File: src/rtl/byte_unstriping_pkg.sv
// Shared constants and state encodings for the byte unstriping stage.
package byte_unstriping_pkg;

    localparam int DEF_DATA_W = 8;
    localparam int VALID_BIT  = DEF_DATA_W;
    localparam int LANE_W     = DEF_DATA_W + 1;

    // Which lane FIFO the merge logic reads from next.
    typedef enum logic {
        LANE0 = 1'b0,
        LANE1 = 1'b1
    } sel_e;

endpackage

File: src/rtl/byte_unstriping_lane_fifo.sv
// Small synchronous show-ahead FIFO buffering one lane of the unstriper.
// Pointers carry an extra wrap bit so full and empty are distinguishable.
module lane_fifo
    import byte_unstriping_pkg::*;
#(
    parameter int WIDTH = 8,
    parameter int DEPTH = 4
) (
    input  logic             clk2f,
    input  logic             reset_L,
    input  logic             push,
    input  logic             pop,
    input  logic [WIDTH-1:0] din,
    output logic [WIDTH-1:0] dout,
    output logic             full,
    output logic             empty
);

    localparam int AW = $clog2(DEPTH);
    localparam logic [AW:0] PTR_ONE = {{AW{1'b0}}, 1'b1};

    logic [WIDTH-1:0] mem [DEPTH];
    logic [AW:0]      wr_ptr;
    logic [AW:0]      rd_ptr;
    logic             do_push;
    logic             do_pop;

    assign empty   = (wr_ptr == rd_ptr);
    assign full    = (wr_ptr[AW] != rd_ptr[AW]) &&
                     (wr_ptr[AW-1:0] == rd_ptr[AW-1:0]);
    assign do_pop  = pop && !empty;
    // A full FIFO still takes a write when the head leaves in the same cycle.
    assign do_push = push && (!full || do_pop);
    assign dout    = mem[rd_ptr[AW-1:0]];

    // Advance read/write pointers; reset discards all buffered entries.
    always_ff @(posedge clk2f) begin
        if (!reset_L) begin
            wr_ptr <= '0;
            rd_ptr <= '0;
        end else begin
            if (do_push) wr_ptr <= wr_ptr + PTR_ONE;
            if (do_pop)  rd_ptr <= rd_ptr + PTR_ONE;
        end
    end

    // Storage array; contents are don't-care until written.
    always_ff @(posedge clk2f) begin
        if (do_push) mem[wr_ptr[AW-1:0]] <= din;
    end

endmodule

File: src/rtl/byte_unstriping.sv
// Re-merges the two striped lanes into a single byte stream at clk2f rate,
// lane0 byte first, then lane1 byte. Each lane is buffered in a lane_fifo.
module byte_unstriping
    import byte_unstriping_pkg::*;
#(
    parameter int DATA_W = DEF_DATA_W,
    parameter int DEPTH  = 4
) (
    input  logic              clk2f,
    input  logic              reset_L,
    input  logic              lane_strobe,
    input  logic [DATA_W:0]   lane0,
    input  logic [DATA_W:0]   lane1,
    output logic [DATA_W:0]   dataout0,
    output logic              overflow_err,
    output logic              order_err
);

    logic              lane0_valid;
    logic              lane1_valid;
    logic              push0;
    logic              push1;
    logic              pop0;
    logic              pop1;
    logic              full0;
    logic              full1;
    logic              empty0;
    logic              empty1;
    logic [DATA_W:0]   din0;
    logic [DATA_W:0]   dout0;
    logic [DATA_W-1:0] dout1;
    logic              order_event;
    logic              overflow_event;
    logic [DATA_W:0]   next_out;
    sel_e              sel;
    sel_e              next_sel;

    assign lane0_valid = lane0[DATA_W];
    assign lane1_valid = lane1[DATA_W];

    // fifo0 entries carry the pair bit so the reader knows a lane1 byte follows.
    assign push0 = lane_strobe && lane0_valid;
    assign push1 = lane_strobe && lane0_valid && lane1_valid;
    assign din0  = {lane1_valid, lane0[DATA_W-1:0]};

    assign order_event    = lane_strobe && !lane0_valid && lane1_valid;
    assign overflow_event = (push0 && full0 && !pop0) ||
                            (push1 && full1 && !pop1);

    lane_fifo #(
        .WIDTH (DATA_W + 1),
        .DEPTH (DEPTH)
    ) fifo0 (
        .clk2f   (clk2f),
        .reset_L (reset_L),
        .push    (push0),
        .pop     (pop0),
        .din     (din0),
        .dout    (dout0),
        .full    (full0),
        .empty   (empty0)
    );

    lane_fifo #(
        .WIDTH (DATA_W),
        .DEPTH (DEPTH)
    ) fifo1 (
        .clk2f   (clk2f),
        .reset_L (reset_L),
        .push    (push1),
        .pop     (pop1),
        .din     (lane1[DATA_W-1:0]),
        .dout    (dout1),
        .full    (full1),
        .empty   (empty1)
    );

    // Merge decision: read only the lane whose turn it is, otherwise idle.
    always_comb begin
        pop0     = 1'b0;
        pop1     = 1'b0;
        next_sel = sel;
        next_out = '0;
        case (sel)
            LANE0: begin
                if (!empty0) begin
                    pop0     = 1'b1;
                    next_out = {1'b1, dout0[DATA_W-1:0]};
                    next_sel = dout0[DATA_W] ? LANE1 : LANE0;
                end
            end
            LANE1: begin
                if (!empty1) begin
                    pop1     = 1'b1;
                    next_out = {1'b1, dout1};
                    next_sel = LANE0;
                end
            end
            default: begin
                next_sel = LANE0;
            end
        endcase
    end

    // Lane selection state register.
    always_ff @(posedge clk2f) begin
        if (!reset_L) sel <= LANE0;
        else          sel <= next_sel;
    end

    // Registered output word and sticky error flags.
    always_ff @(posedge clk2f) begin
        if (!reset_L) begin
            dataout0     <= '0;
            overflow_err <= 1'b0;
            order_err    <= 1'b0;
        end else begin
            dataout0     <= next_out;
            overflow_err <= overflow_err | overflow_event;
            order_err    <= order_err | order_event;
        end
    end

endmodule

File: config.mk
export PLATFORM = asap7
export DESIGN_NAME = byte_unstriping
export DESIGN_NICKNAME = d
export VERILOG_FILES = /design/src/rtl/byte_unstriping_pkg.sv /design/src/rtl/byte_unstriping_lane_fifo.sv /design/src/rtl/byte_unstriping.sv
export SDC_FILE = /design/constraint.sdc
export NUM_CORES = 1
export LEC_CHECK = 0
export BUFFER_PORTS_ARGS = -buffer_cell BUFx4_ASAP7_75t_R
export CAP_MARGIN = 30
export CORE_MARGIN = 0.75
export CORE_UTILIZATION = 55
export CORNER = TC
export CTS_BUF_LIST = BUFx8_ASAP7_75t_R
export CTS_CLUSTER_SIZE = 30
export DETAILED_ROUTE_END_ITERATION = 8
export GPL_ROUTABILITY_DRIVEN = 0
export PLACE_DENSITY_LB_ADDON = 0.1
export SYNTH_ARGS = -nofsm -noshare
export SYNTH_HDL_FRONTEND = slang
export SYNTH_HIERARCHICAL = 1
export SYNTH_MINIMUM_KEEP_SIZE = 0
export SYNTH_SLANG_ARGS = --single-unit
File: constraint.sdc
# times in ps, capacitances in fF
create_clock -name clk2f -period 444 [get_ports clk2f]
set_input_delay 22.2 -clock clk2f [delete_from_list [all_inputs] [get_ports clk2f]]
set_output_delay 22.2 -clock clk2f [all_outputs]
set_load 1 [all_outputs]
# After elaboration in Yosys (flattened, before gate mapping)
# Memories as Yosys holds them, arrays and structs flattened. A register that Yosys moved wholly into a read port is not among the register bits.
# Index checks and enable logic that the tools add are counted.
# totals
ramBits,68
n_memories,2
reg_bits,24
out_inout_bits,11
elab_cells,66
input_bits,21
# mem_list
memory,words,width,rd,rd_clocked_by_memory_dff,wr,line_no,source
fifo0.mem,4,9,1,1,1,byte_unstriping_lane_fifo.sv:22,logic [WIDTH-1:0] mem [DEPTH];
fifo1.mem,4,8,1,1,1,byte_unstriping_lane_fifo.sv:22,
# op_classes
reduce_logical,24
n_bitwise,3
add_sub_neg,4
n_eq_ne,6
n_mux,19
# ops
op,count
9-bit two-way mux,2
9-bit one-hot mux with 2 select lines,1
1-bit logical AND,14
"3-bit by 1-bit adder with 3-bit output, second input constant",4
1-bit two-way mux,11
2-bit two-way mux,4
1-bit zero test,7
3-bit equality test,2
2-bit equality test,2
1-bit logical OR,3
1-bit inequality test,2
1-bit bitwise OR,2
1-bit one-hot mux with 2 select lines,1
1-bit NOT,1

# Depth between registers and ports, before layout
# depth
ltp_word,8
ltp_mapped,11
mapped_depth_nobuf,8

# Cells and area by module
# The synthesis kept the hierarchy.
# by_module_without_submodules
module,instances,cells_each,seq_area_each_um2,area_each_um2
lane_fifo (fifo0),1,254,12.830,30.647
lane_fifo (fifo1),1,232,11.664,28.169
byte_unstriping,1,58,3.499,7.990

# Worst setup path after synthesis
# OpenSTA, ideal clock, no wires.
# synth_timing
kind,reg2reg
from,register fifo0.rd_ptr[0]
to,memory fifo0/mem[3][0] in the netlist's numbering
synth_period_minus_slack_ps,354.6
arrival_time_ps,335.3
path_stages_with_launch,12
path_buffers,3
required_time_ps,424.7
setup_time_ps,19.3
slack_ps,89.4
cell_sequence,DFFHQNx1 -> BUFx6f -> XNOR2x2 -> AND3x1 -> BUFx2 -> INVx1 -> AND2x4 -> INVx1 -> AND4x1 -> BUFx2 -> OR3x1 -> OA21x2
# synth_between
elab_chain_cells,8
elab_cells_between_ends,12
classes_between,eq/ne: 2; mux: 4; reduce/logical: 6
# synth_rtl
item,line_no,source
start: declaration,byte_unstriping_lane_fifo.sv:24,logic [AW:0] rd_ptr;
start signal: assignment,byte_unstriping_lane_fifo.sv:43,if (do_pop) rd_ptr <= rd_ptr + PTR_ONE;
3-bit equality test,byte_unstriping_lane_fifo.sv:28,assign empty = (wr_ptr == rd_ptr);
named net empty0,byte_unstriping.sv:27,logic empty0;
1-bit two-way mux,byte_unstriping.sv:86,if (!empty0) begin
1-bit two-way mux,byte_unstriping.sv:84,case (sel)
named net pop0,byte_unstriping.sv:23,logic pop0;
1-bit logical AND,byte_unstriping_lane_fifo.sv:31,assign do_pop = pop && !empty;
1-bit logical OR,byte_unstriping_lane_fifo.sv:33,assign do_push = push && (!full || do_pop);
1-bit logical AND,byte_unstriping_lane_fifo.sv:33,
1-bit two-way mux,byte_unstriping_lane_fifo.sv:49,if (do_push) mem[wr_ptr[AW-1:0]] <= din;
1-bit two-way mux (implied by the code),byte_unstriping_lane_fifo.sv:49,
end: declaration,byte_unstriping_lane_fifo.sv:22,
# The timed path passes the listed nets, and every way through them passes these cells.

# Worst setup path after layout
# layout_timing
from,register fifo0.wr_ptr[0]
to,memory fifo0/mem[3][8] in the netlist's numbering
# layout_between
elab_chain_cells,8
elab_cells_between_ends,12
classes_between,eq/ne: 2; mux: 4; reduce/logical: 6
# layout_rtl
item,line_no,source
start: declaration,byte_unstriping_lane_fifo.sv:23,logic [AW:0] wr_ptr;
start signal: assignment,byte_unstriping_lane_fifo.sv:42,if (do_push) wr_ptr <= wr_ptr + PTR_ONE;
3-bit equality test,byte_unstriping_lane_fifo.sv:28,
named net empty0,byte_unstriping.sv:27,
1-bit two-way mux,byte_unstriping.sv:86,
1-bit two-way mux,byte_unstriping.sv:84,
named net pop0,byte_unstriping.sv:23,
1-bit logical AND,byte_unstriping_lane_fifo.sv:31,
1-bit logical OR,byte_unstriping_lane_fifo.sv:33,
1-bit logical AND,byte_unstriping_lane_fifo.sv:33,
1-bit two-way mux,byte_unstriping_lane_fifo.sv:49,
1-bit two-way mux (implied by the code),byte_unstriping_lane_fifo.sv:49,
# The timed path passes the listed nets, and every way through them passes these cells.

==> impl_metrics.ini <==
[critical_path]
crit_path_end_kind = flip-flop
worstPathMaxFanout = 13
cp-startpoint = fifo0/wr_ptr[0]
crit_type = flip-flop to flip-flop
reg2reg_to = fifo0/mem[3][8]
rr_worst_depth = 8
cp-start-kind = flip-flop
arrival_ps = 461
r2r_setup_slack_ps = 33
worstReg2RegStart = fifo0/wr_ptr[0]
crit_required_ps = 494

[power]
pwr-share-clk = 0.257
power_density_mw_per_mm2 = 8250
leakage_uw = 0.0675
swShare = 0.252
p_int_uw = 445
sequentialPowerShare = 0.554
p_comb_frac = 0.189
vdd_drop_max_mv = 5.89
p_sw_uw = 150

[layout]
nets = 584
instances_no_fill = 647
n_antenna_cell = 0
seqCellArea_um2 = 28.0
final_layout_size_suffix_gt1_frac = 0.222
multiInputGateArea_um2 = 32.2
final_common_cell = INVx1
final_cell_mix = INVx1, DFFHQNx1, AO21x1
syn2layout_area_growth_pct = 8.12
fin_util = 0.610
fill_cells = 681

[synth]
synth_top_area_share = 0.419
syn-cell-area_um2 = 66.8
syn_area_per_cell_um2 = 0.123
synth_warnings = 34
synth_cells = 544
syn_nets = 565
synth_top_area_cell = DFFHQNx1
synth_ff_type = DFFHQNx1
synth_cell_types = 28
ys_seq_area_frac = 0.419
yosys-top-cells-area = DFFHQNx1, AO21x1, AND3x1
ys_seq_elements = 96
async_flop_share = 0

[timing]
layout_setup_ws_ps = 32.7
clock.fmax_mhz = 2430
worstMarginPinSlew_ps = 142
fin_crit_ps = 411
setup_violations = 0
report.final.slew_viol_count = 0
finClkSkew_ps = 2.91
hold_ws_ps = 9.64
fin_tns_setup_ps = 0
hold_violations = 0
rsz0062_at_grt = false
period_share = 0.926
slew_headroom = 0.555

[floorplanning]
die_w_um = 12.5
coreArea_um2 = 118
num_rows = 40
die-area_um2 = 157
ios = 32
initial_utilization = 0.564
die_y_um = 12.5

[run_status]
outcome = finished, final reports clean

[global_route]
grt_max_degree = 37
grt_pass1_vias = 4208
track_usage = 0.0942
grt-ovfl-total = 0
grt_pass1_wl_mm = 1.87

[clock_network]
numCtsBuffers = 9
postCtsSetupRepairBufs = 0
cts_sinks = 96
cts-hold-fix-buffers = 0
post_cts_resize_count = 0
cts_tree = built
cts.htree.levels = 3
insertion_delay_ps = 54
clock_path_buffers = 2
clk_pin_slew_worst_paths_ps = 18
root_buffer = BUFx8

[place]
numPortBuffers = 31
pre_cts_slack_ps = 42.4
dp_hpwl_um = 831
dpl.cell_count = 631

[routing]
drc = 0
wl_per_cell_um = 1.75
routed_wirelength_mm = 1.13
ant_nets = 0
num_vias = 4443
first_pass_iters = 4
drt_iter0_markers = 78
vias_per_cell = 6.87

[worst_hold_path]
min_to = fifo1/mem[0][2]
hold_class = input pin to flip-flop
min-delay-start = lane1[2]
hold_depth = 3

[run]
maxCapViolCount = 0
## final cells by class
| cell class | instances | share of cell area |
|---|---|---|
| repair buffers | 39 | 0.0533 |
| clock inverters | 6 | 0.00384 |
| clock buffers | 9 | 0.0218 |
| well taps | 80 | 0.0323 |
| inverters | 92 | 0.0557 |
| multi-input cells | 325 | 0.445 |
| flip-flops and latches | 96 | 0.388 |
## power by group through the flow
stage	sequential, uW	clock [uW]	combinational [uW]
floorplan	336	0	93.8
global placement	339	0	111
detailed placement	339	0	111
CTS	330	155	112
global route	331	163	118
finish	330	153	112
## logic make-up after synthesis
family                 synth area share
AND/OR/NAND/NOR                   0.220
buffers and inverters            0.0993
flip-flops                        0.419
AO/OA/AOI/OAI                     0.233
XOR/XNOR                         0.0290
## stage by stage
step	area (um^2)	total power, uW
2_1_floorplan	66.8	430
3_3_place_gp	70.3	450
3_5_place_dp	70.3	451
4_1_cts	72.2	598
5_1_grt	72.2	613
6_report	72.2	596
## how the worst max path moves through the flow
stage / endpoint / slack, ps / depth (start not counted)
3_5_place_dp: fifo0/mem[3][3] / 42 / 8
2_1_floorplan: fifo0/mem[3][0] / 89 / 11
3_3_place_gp: fifo0/mem[3][2] / 52 / 8
5_1_grt: fifo0/mem[3][8] / 17 / 8
4_1_cts: fifo0/mem[3][5] / 38 / 8
6_report: fifo0/mem[3][8] / 33 / 8
## Yosys cell counts, types with 3 or more instances
cell       n
AND2x2     4
AND2x4     9
AND3x1    69
AO21x1    89
AO32x1     8
AOI21x1    4
BUFx2     23
BUFx3      4
BUFx6f     4
DFFHQNx1  96
INVx1     92
NAND2x1   22
NAND2x2    3
NOR2x1    19
OA211x2   22
OA21x2    22
OAI21x1    8
OR3x1     25
XNOR2x2    6
XOR2x2     5
## state kept, by name, summed over array words and instances (netlist names), named ones only
name / count
dataout0: 9
overflow_err: 1
fifo1/rd_ptr: 3
fifo0/mem: 36
sel: 1
fifo0/rd_ptr: 3
order_err: 1
fifo1/wr_ptr: 3
fifo0/wr_ptr: 3
fifo1/mem: 32
## per-layer routing
metal / wire length, um / track usage / vias up
M1: - / - / 1848
M2: 493 / 0.230 / 2376
M3: 536 / 0.179 / 187
M4: 69 / 0.0206 / 32
M5: 31 / 0.0326 / 0
M6: 0 / 0 / 0
M7: 0 / 0 / -
## critical path, cell delays in order, from the launching register on
cell      delay (ps)
DFFHQNx1          72
XNOR2x2           43
AND3x1            41
INVx1             37
AND2x4            32
INVx1             16
AND4x1            68
NOR2x1            56
OA21x2            38
Power figures use the tool's default switching activity.
